==> config.mk <==
export PLATFORM = asap7
export DESIGN_NAME = mem_port_arbiter
export DESIGN_NICKNAME = d
export VERILOG_FILES = /design/src/rtl/mem_port_arbiter.sv
export SDC_FILE = /design/constraint.sdc
export NUM_CORES = 1
export LEC_CHECK = 0
export ABC_AREA = 0
export ABC_CLOCK_PERIOD_IN_PS = 430
export BUFFER_PORTS_ARGS = -buffer_cell BUFx2_ASAP7_75t_R
export CAP_MARGIN = 20
export CELL_PAD_IN_SITES_DETAIL_PLACEMENT = 1
export CELL_PAD_IN_SITES_GLOBAL_PLACEMENT = 1
export CORE_UTILIZATION = 40
export CORNER = BC
export DETAILED_ROUTE_END_ITERATION = 12
export GPL_TIMING_DRIVEN = 0
export PLACE_DENSITY_LB_ADDON = 0.3
export SLEW_MARGIN = 20
export SYNTH_ARGS = -nofsm -noshare
export SYNTH_HDL_FRONTEND = slang
export SYNTH_SLANG_ARGS = --single-unit
==> constraint.sdc <==
# times in ps, capacitances in fF
create_clock -name clk -period 430 [get_ports clk]
set_input_delay 86 -clock clk [delete_from_list [all_inputs] [get_ports clk]]
set_output_delay 86 -clock clk [all_outputs]
set_load 5 [all_outputs]
==> src/rtl/mem_port_arbiter.sv <==
// Round-robin arbiter sharing one memory port between instruction-fetch and data requesters.
// Optional WAIT-state timeout enabled by defining ARB_TIMEOUT_EN.
module mem_port_arbiter #(
    parameter int ADDR_W         = 32,
    parameter int DATA_W         = 32,
    parameter int TIMEOUT_CYCLES = 64
) (
    input  logic              clk,
    input  logic              cpu_rstn,
    input  logic              ireq_valid,
    output logic              ireq_ready,
    input  logic [ADDR_W-1:0] ireq_addr,
    output logic              irsp_valid,
    output logic [DATA_W-1:0] irsp_data,
    output logic              irsp_err,
    input  logic              dreq_valid,
    output logic              dreq_ready,
    input  logic              dreq_we,
    input  logic [ADDR_W-1:0] dreq_addr,
    input  logic [DATA_W-1:0] dreq_wdata,
    output logic              drsp_valid,
    output logic [DATA_W-1:0] drsp_data,
    output logic              drsp_err,
    output logic              mem_req_valid,
    input  logic              mem_req_ready,
    output logic              mem_we,
    output logic [ADDR_W-1:0] mem_addr,
    output logic [DATA_W-1:0] mem_wdata,
    input  logic              mem_rsp_valid,
    input  logic [DATA_W-1:0] mem_rdata
);

    typedef enum logic [1:0] {S_IDLE, S_ISSUE, S_WAIT, S_RESP} state_t;
    typedef enum logic {OWN_FETCH, OWN_DATA} owner_t;

    if (TIMEOUT_CYCLES < 1) begin : g_param_check
        $error("TIMEOUT_CYCLES must be >= 1");
    end

    state_t            state, state_nx;
    owner_t            owner_q, last_grant;
    logic              we_q;
    logic [ADDR_W-1:0] addr_q;
    logic [DATA_W-1:0] wdata_q;
    logic [DATA_W-1:0] rdata_q;
    logic              grant_i, grant_d;
    logic              expire;

    always_comb begin
        grant_i  = 1'b0;
        grant_d  = 1'b0;
        state_nx = state;
        case (state)
            S_IDLE: begin
                if (ireq_valid && dreq_valid) begin
                    grant_i = (last_grant == OWN_DATA);
                    grant_d = (last_grant == OWN_FETCH);
                end else begin
                    grant_i = ireq_valid;
                    grant_d = dreq_valid;
                end
                if (grant_i || grant_d) state_nx = S_ISSUE;
            end
            S_ISSUE: if (mem_req_ready) state_nx = S_WAIT;
            S_WAIT:  if (mem_rsp_valid || expire) state_nx = S_RESP;
            S_RESP:  state_nx = S_IDLE;
            default: state_nx = S_IDLE;
        endcase
    end

    always_ff @(posedge clk or negedge cpu_rstn) begin
        if (!cpu_rstn) begin
            state      <= S_IDLE;
            owner_q    <= OWN_FETCH;
            last_grant <= OWN_DATA;
            we_q       <= 1'b0;
            addr_q     <= '0;
            wdata_q    <= '0;
            rdata_q    <= '0;
        end else begin
            state <= state_nx;
            case (state)
                S_IDLE: if (grant_i || grant_d) begin
                    owner_q <= grant_d ? OWN_DATA : OWN_FETCH;
                    we_q    <= grant_d & dreq_we;
                    addr_q  <= grant_d ? dreq_addr : ireq_addr;
                    wdata_q <= grant_d ? dreq_wdata : '0;
                end
                S_WAIT: begin
                    if (mem_rsp_valid)  rdata_q <= mem_rdata;
                    else if (expire)    rdata_q <= '0;
                end
                S_RESP:  last_grant <= owner_q;
                default: ;
            endcase
        end
    end

`ifdef ARB_TIMEOUT_EN
    localparam int CNT_W = (TIMEOUT_CYCLES > 1) ? $clog2(TIMEOUT_CYCLES) : 1;
    localparam logic [CNT_W-1:0] CNT_MAX = CNT_W'(TIMEOUT_CYCLES - 1);

    logic [CNT_W-1:0] tcnt;
    logic             err_q;

    // tcnt holds the number of WAIT cycles already elapsed, so expiry lands on the last allowed one
    assign expire = (state == S_WAIT) && !mem_rsp_valid && (tcnt == CNT_MAX);

    always_ff @(posedge clk or negedge cpu_rstn) begin
        if (!cpu_rstn) begin
            tcnt  <= '0;
            err_q <= 1'b0;
        end else begin
            if (state == S_ISSUE && mem_req_ready) tcnt <= '0;
            else if (state == S_WAIT)              tcnt <= tcnt + 1'b1;
            if (state == S_WAIT && mem_rsp_valid)  err_q <= 1'b0;
            else if (expire)                       err_q <= 1'b1;
        end
    end

    assign irsp_err = irsp_valid & err_q;
    assign drsp_err = drsp_valid & err_q;
`else
    assign expire   = 1'b0;
    assign irsp_err = 1'b0;
    assign drsp_err = 1'b0;
`endif

    assign ireq_ready    = grant_i;
    assign dreq_ready    = grant_d;

    assign mem_req_valid = (state == S_ISSUE);
    assign mem_we        = mem_req_valid & we_q;
    assign mem_addr      = mem_req_valid ? addr_q  : '0;
    assign mem_wdata     = mem_req_valid ? wdata_q : '0;

    assign irsp_valid    = (state == S_RESP) && (owner_q == OWN_FETCH);
    assign drsp_valid    = (state == S_RESP) && (owner_q == OWN_DATA);
    assign irsp_data     = irsp_valid ? rdata_q : '0;
    assign drsp_data     = drsp_valid ? rdata_q : '0;

endmodule
==> metrics.cfg, run 1 <==
[status]
outcome = finished clean

[synth]
ys_warn_count = 1
synth.area.top_cells = DFFASRHQNx1 49%, NOR2x1 11%, AND3x1 7.4%
syn_area_per_cell_um2 = 0.137
seq_area_frac_synth_pct = 48.6
netlist_area_um2 = 78.7
synth_top_area_cell = DFFASRHQNx1
synth.top_cell.area_share_pct = 48.6
syn_inst = 574
synth_cell_types = 20
ys_ff_latch = 101

[clocking]
cts_buffers = 9
clock_sinks = 101
cts-root-buf = BUFx4
cts_tree = built
clkSlewWorstSetupHoldPaths_ps = 24
htree_levels = 3
cts_setup_buffers = 0
cts_resized = 0
clock_path_buffers = 2
postCtsHoldBufs = 0
insertion_delay_ps = 49

[timing]
finalSetupViolations = 0
fmax_ghz = 3.09
finalMaxSlewViolations = 0
rsz0062_at_grt = false
worst_pin_slew_ps = 102
whs_ps = 38.5
fin_crit_sh_pct = 75.4
finalHoldViolations = 0
min_period_ps = 324
fin_skew_ps = 3.05
finalSetupTns_ps = 0
maxSlewHeadroom_pct = 68.0

[power_and_ir_drop]
p_sw_share_pct = 43.9
clock_power_share_pct = 10.1
p_leak_nw = 51.3
ir_drop_v = 0.00449
p_total_mw = 2.13
p_per_area_nw_per_um2 = 19700
p_int_mw = 1.20
comb_power_share_pct = 56.5
switching_power_mw = 0.937
p_seq_share_pct = 33.4

[route]
routedWlPerCell_um = 2.17
vias = 6886
ant_nets = 0
first_iter_violations = 64
drc = 0
drtPass1Iterations = 3
totalWireLength_mm = 2.31
routed_via_density = 6.48

[grt]
overflow = 0
grt_pass1_wl_mm = 3.52
grt_usage_pct = 10.7
grt_pass1_vias = 6657
grt_max_degree = 40

[hold_path]
hold_class = in2async

[floorplanning]
num_io_pins = 271
die_h_um = 16.0
core_region_area_um2 = 193
die-area_um2 = 257
die_x_um = 16.0
start_util_pct = 40.9
rows = 51

[cells_and_area]
nets = 1091
syn_to_final_growth_pct = 37.3
antenna_cells = 0
drive_gt1_share_pct = 39.6

[worst_setup_path]
end_kind = primary output
cp.required_ps = 344
start_kind = flop
cp.arrival_ps = 238
worstSetupPathType = reg2out
path_max_fanout = 10

[placed_design]
place_hpwl_mm = 1.82
numPortBuffers = 268
globalplace.congestion = 0.558

[run]
cap_violations = 0

## critical path, stage by stage (launching register included)
cell	delay, ps
DFFASRHQNx1	42
BUFx3	22
NAND3x1	25
AOI21x1	19
BUFx2	27
BUFx2	26
BUFx2	23
## cell type report
class                      instances  area (µm²)
tap                              102        2.97
clock buffer                      12        1.46
timing repair buffer             270        20.2
sequential                       101        38.3
multi-input combinational        340        32.8
clock inverter                     4       0.350
fill                            1515        84.5
tie                              103        4.51
inverter                          73        3.19
buffer                            58        4.33
## layout by cell type, fill, tap and decap left out, types with 8 or more instances in the layout
cell           n
AO21x1        34
OA211x2       33
BUFx4          9
AO22x1        33
TIEHIx1      101
BUFx3          8
INVx1         73
OR3x1         34
DFFASRHQNx1  101
OR4x1         32
BUFx2        319
NOR2x1        98
AND3x1        67
## kinds of logic (layout without fill, tap and decap cells)
kind of cell / after synthesis / in the layout / share of synthesized area [%]
and+or+nand+nor: 236 / 236 / 27.0
buffers and inverters: 131 / 417 / 9.56
AOI/OAI and AO/OA: 104 / 104 / 14.7
other: 2 / 103 / 0.111
DFF: 101 / 101 / 48.6
## sequential cells by signal, summed over array words and instances, names as in the netlist
name        flops
addr_q         32
owner_q         1
we_q            1
state           2
wdata_q        32
last_grant      1
rdata_q        32
## power groups by stage
stage | Clock (mW) | Combinational (mW) | Sequential [mW]
after floorplan | 0 | 0.931 | 0.712
after global placement | 0 | 1.19 | 0.723
after detailed placement | 0 | 1.20 | 0.725
after CTS | 0.219 | 1.21 | 0.714
after global routing | 0.227 | 1.25 | 0.722
final | 0.215 | 1.20 | 0.713
## final timing paths
path | slack (ps) | start | end | cells past startpoint
hold reg to reg | 47 | wdata_q[31] | wdata_q[31] | 2
hold / removal | 39 | cpu_rstn | wdata_q[15] | 1
max in group asynchronous | 326 | cpu_rstn | rdata_q[18] | 2
setup reg to reg | 233 | state[1] | wdata_q[27] | 6
min in group clk | 46 | dreq_wdata[29] | wdata_q[29] | 2
setup / recovery | 106 | state[1] | dreq_ready | 6
## per-layer routing
metal,global-route usage (%),vias up,wire length (µm)
M4,5.73,148,309
M6,0,0,0
M3,19.6,492,1010
M5,5.51,2,176
M1,-,2589,-
M2,22.1,3655,811
M7,0,-,0
## cell usage after synthesis
master	number
NOR2x1	98
AO22x1	33
AOI21x1	1
OR3x1	34
BUFx2	51
OR4x1	32
AO21x1	34
OAI21x1	1
NAND2x1	2
INVx1	73
BUFx3	7
AND2x2	1
DFFASRHQNx1	101
OA211x2	33
OA21x2	2
TIELOx1	1
AND3x1	67
AND2x4	1
NAND3x1	1
TIEHIx1	1
## per-stage QoR
step           worst slack, ps  std cells  util, %  cell area [µm²]
6_report                   106       1063     56.1              108
5_1_grt                   92.4       1063     56.1              108
4_1_cts                    103       1063     56.1              108
3_5_place_dp               117       1047     55.2              106
3_3_place_gp               118       1045     54.9              106
2_1_floorplan              174        675        -             83.1
Note: power is estimated with default switching activity, not from simulation.
==> run 2, diff against run 1 <==
Settings changed: ABC_AREA 0 to 1, ABC_CLOCK_PERIOD_IN_PS 430 to 270, CORE_UTILIZATION 40 to 35.
Clock period 430 ps to 270 ps, I/O delays scaled along.
==> metrics.cfg, run 2 <==
[worst_setup_path]
r2r-start = state[1]
start_kind = flop
r2r-end = addr_q[0]
crit_top_cell = BUFx6f
worstSetupPathType = reg2out
r2r_slack_ps = 68  ; -165 ps
path_delay_family = buffers and inverters
path_buf_inv = 4  ; unchanged
cp_cell_sequence = BUFx6f, NOR2x2, BUFx6f, BUFx3, AND3x1, BUFx2
rr_worst_depth = 7  ; +1
max_stage_delay_ps = 45  ; +3 ps
path_max_fanout = 10  ; unchanged
cpMaxStageDelayCell = DFFASRHQNx1
end_kind = primary output
cp.required_ps = 216  ; -128 ps
cp.arrival_ps = 208  ; -30 ps

[clocking]
htree_levels = 3  ; unchanged
clkSlewWorstSetupHoldPaths_ps = 24  ; about the same
cts-root-buf = BUFx4
insertion_delay_ps = 49  ; about the same
cts_buffers = 9  ; unchanged
cts_tree = built
clock_sinks = 101  ; unchanged
clock_path_buffers = 2  ; unchanged

[cells_and_area]
reg_top3 = addr_q x32, rdata_q x32, wdata_q x32
drive_gt1_share_pct = 33.3  ; -6.3 points
ff_latch_area_um2 = 38.3  ; unchanged
antenna_cells = 0  ; unchanged
final_cell_mix = 311 x BUFx2, 131 x AND3x1, 105 x INVx1, 101 x DFFASRHQNx1, 101 x TIEHIx1
syn_to_final_growth_pct = 34.6
final_common_cell = BUFx2
fillers = 1847  ; +22%
multi_input_area_um2 = 39.8  ; +21%
nets = 1195  ; +9.5%

[timing]
finalHoldViolations = 0  ; unchanged
maxSlewHeadroom_pct = 63.7  ; -4.3 points
finalSetupViolations = 0  ; unchanged
finalSetupTns_ps = 0  ; unchanged
rsz0062_at_grt = false
worst_pin_slew_ps = 116  ; +13.8 ps
fin_skew_ps = 2.90  ; -0.146 ps
finalMaxSlewViolations = 0  ; unchanged
min_period_ps = 262
fmax_ghz = 3.82
fin_crit_sh_pct = 96.9

[power_and_ir_drop]
ir_drop_v = 0.00697  ; +55%
switching_power_mw = 1.79  ; +91%
p_seq_share_pct = 29.8  ; -3.6 points
p_sw_share_pct = 48.2  ; +4.3 points
p_total_mw = 3.72  ; +74%
p_leak_nw = 56.3  ; +9.8%
p_int_mw = 1.93  ; +61%
comb_power_share_pct = 62.1  ; +5.6 points
p_per_area_nw_per_um2 = 31600  ; +60%
clock_power_share_pct = 8.1  ; -2.0 points

[route]
drtPass1Iterations = 2  ; -1
routedWlPerCell_um = 2.13  ; -1.9%
vias = 7374  ; +7.1%
first_iter_violations = 105  ; +64%
routed_via_density = 6.24  ; -3.6%
totalWireLength_mm = 2.51  ; +8.9%
drc = 0  ; unchanged
ant_nets = 0  ; unchanged

[synth]
seq_area_frac_synth_pct = 43.8  ; -4.8 points
synth.area.top_cells = DFFASRHQNx1 44%, AND3x1 13%, OAI21x1 8.5%
ys_warn_count = 1  ; unchanged
async_flop_share_pct = 100  ; unchanged
syn_inst = 676  ; +18%
syn_area_per_cell_um2 = 0.129  ; -5.7%
synth_top_area_cell = DFFASRHQNx1
ys.flop_type = DFFASRHQNx1
yosysMostFrequentCell = AND3x1
ys_ff_latch = 101  ; unchanged
synth.top_cell.area_share_pct = 43.8  ; -4.8 points
synth_cell_types = 17  ; -15%
netlist_top_cells_count = 131 x AND3x1, 106 x INVx1, 101 x DFFASRHQNx1, 69 x AO21x1, 68 x NOR2x1
netlist_area_um2 = 87.4  ; +11%

[floorplanning]
core_region_area_um2 = 247  ; +28%
rows = 58  ; +14%
die_x_um = 17.8  ; +11%
die-area_um2 = 317  ; +23%
start_util_pct = 35.4  ; -5.5 points
num_io_pins = 271  ; unchanged
die_h_um = 17.8  ; +11%

[grt]
grt_pass1_wl_mm = 3.80  ; +8.1%
grt_pass1_vias = 7191  ; +8.0%
grt_usage_pct = 9.43  ; -1.2 points
overflow = 0  ; unchanged
grt_max_degree = 47  ; +18%

[hold_path]
hold_start = mem_rdata[19]
hold_class = in2reg
holdPathEnd = rdata_q[19]
whs_path_depth = 2

[placed_design]
numPortBuffers = 268  ; unchanged
globalplace.congestion = 0.554  ; -0.81%
place_hpwl_mm = 2.00  ; +9.4%

[run]
cap_violations = 0  ; unchanged

[status]
outcome = finished clean

## run 2: cell types whose count changed after synthesis, sizes merged, moves of 2 or more
| cell | before | now |
|---|---|---|
| OA211 | 33 | 0 |
| BUF | 58 | 62 |
| NOR3 | 0 | 32 |
| AO21 | 34 | 69 |
| NAND2 | 2 | 35 |
| OA21 | 2 | 0 |
| NOR2 | 98 | 68 |
| OR3 | 34 | 1 |
| OAI21 | 1 | 64 |
| AND3 | 67 | 131 |
| INV | 73 | 106 |
| OR4 | 32 | 0 |
| AO22 | 33 | 0 |
## run 2: layout make-up
cell class | count | area share [%]
Tap cell | 116 | 2.87
Sequential cell | 101 | 32.5
Inverter | 106 | 3.95
Multi-Input combinational cell | 405 | 33.8
Buffer | 61 | 4.32
Tie cell | 103 | 3.83
Timing Repair Buffer | 273 | 17.4
Clock inverter | 5 | 0.359
Clock buffer | 11 | 0.905
## run 2: metal layers
| metal | global-route usage, % | wire [µm] | up-vias |
|---|---|---|---|
| M1 | - | - | 2827 |
| M2 | 20.2 | 928 | 3922 |
| M3 | 17.8 | 1140 | 476 |
| M4 | 4.99 | 308 | 149 |
| M5 | 3.74 | 136 | 0 |
| M6 | 0 | 0 | 0 |
| M7 | 0 | 0 | - |
## run 2: power groups by stage
stage / logic, mW / registers (mW) / clock network [mW]
detailed placement: 2.28 / 1.13 / 0
global route: 2.42 / 1.12 / 0.325
finish: 2.31 / 1.11 / 0.303
CTS: 2.31 / 1.11 / 0.310
global placement: 2.26 / 1.13 / 0
floorplan: 1.81 / 1.11 / 0
## run 2: worst max-delay path by stage
stage	startpoint	endpoint	slack [ps]	cells past startpoint
floorplan	state[1]	drsp_data[0]	66	5
global placement	cpu_rstn	last_grant	26	1
detailed placement	ireq_valid	dreq_ready	29	7
CTS	state[1]	drsp_data[0]	-2	6
global route	state[1]	mem_wdata[17]	0.8	5
finish	state[1]	drsp_data[20]	8	6
## run 2: per-stage QoR
step	setup WS [ps]	hold WS, ps	cells	area (µm²)	utilization, %
floorplan	66.0	28.2	777	91.9	-
global placement	26.2	48.9	1161	115	46.5
detailed placement	29.4	49.2	1163	115	46.7
CTS	-1.90	2.48	1179	117	47.5
global route	0.782	8.33	1181	118	47.7
finish	8.43	12.9	1181	118	47.7
## run 2: kinds of logic after synthesis
group                  share of synthesized area, %
buffers and inverters                          10.6
other                                         0.100
AND/OR/NAND/NOR                                29.8
AO/OA/AOI/OAI                                  15.7
flip-flops                                     43.8
## run 2: worst register-to-register path: cells and delay by family (launching register included)
family	cells	stage delay, ps
buffers and inverters	3	76
AOI/OAI and AO/OA	3	51
DFF	1	45
and+or+nand+nor	1	18
## run 2: repair_timing
action	in CTS	in global routing
endpoints found under the setup margin	72	81
pin swaps	1	0
hold endpoints to repair	0	2
hold buffers	0	1
setup buffers	1	1
resized for setup	12	10
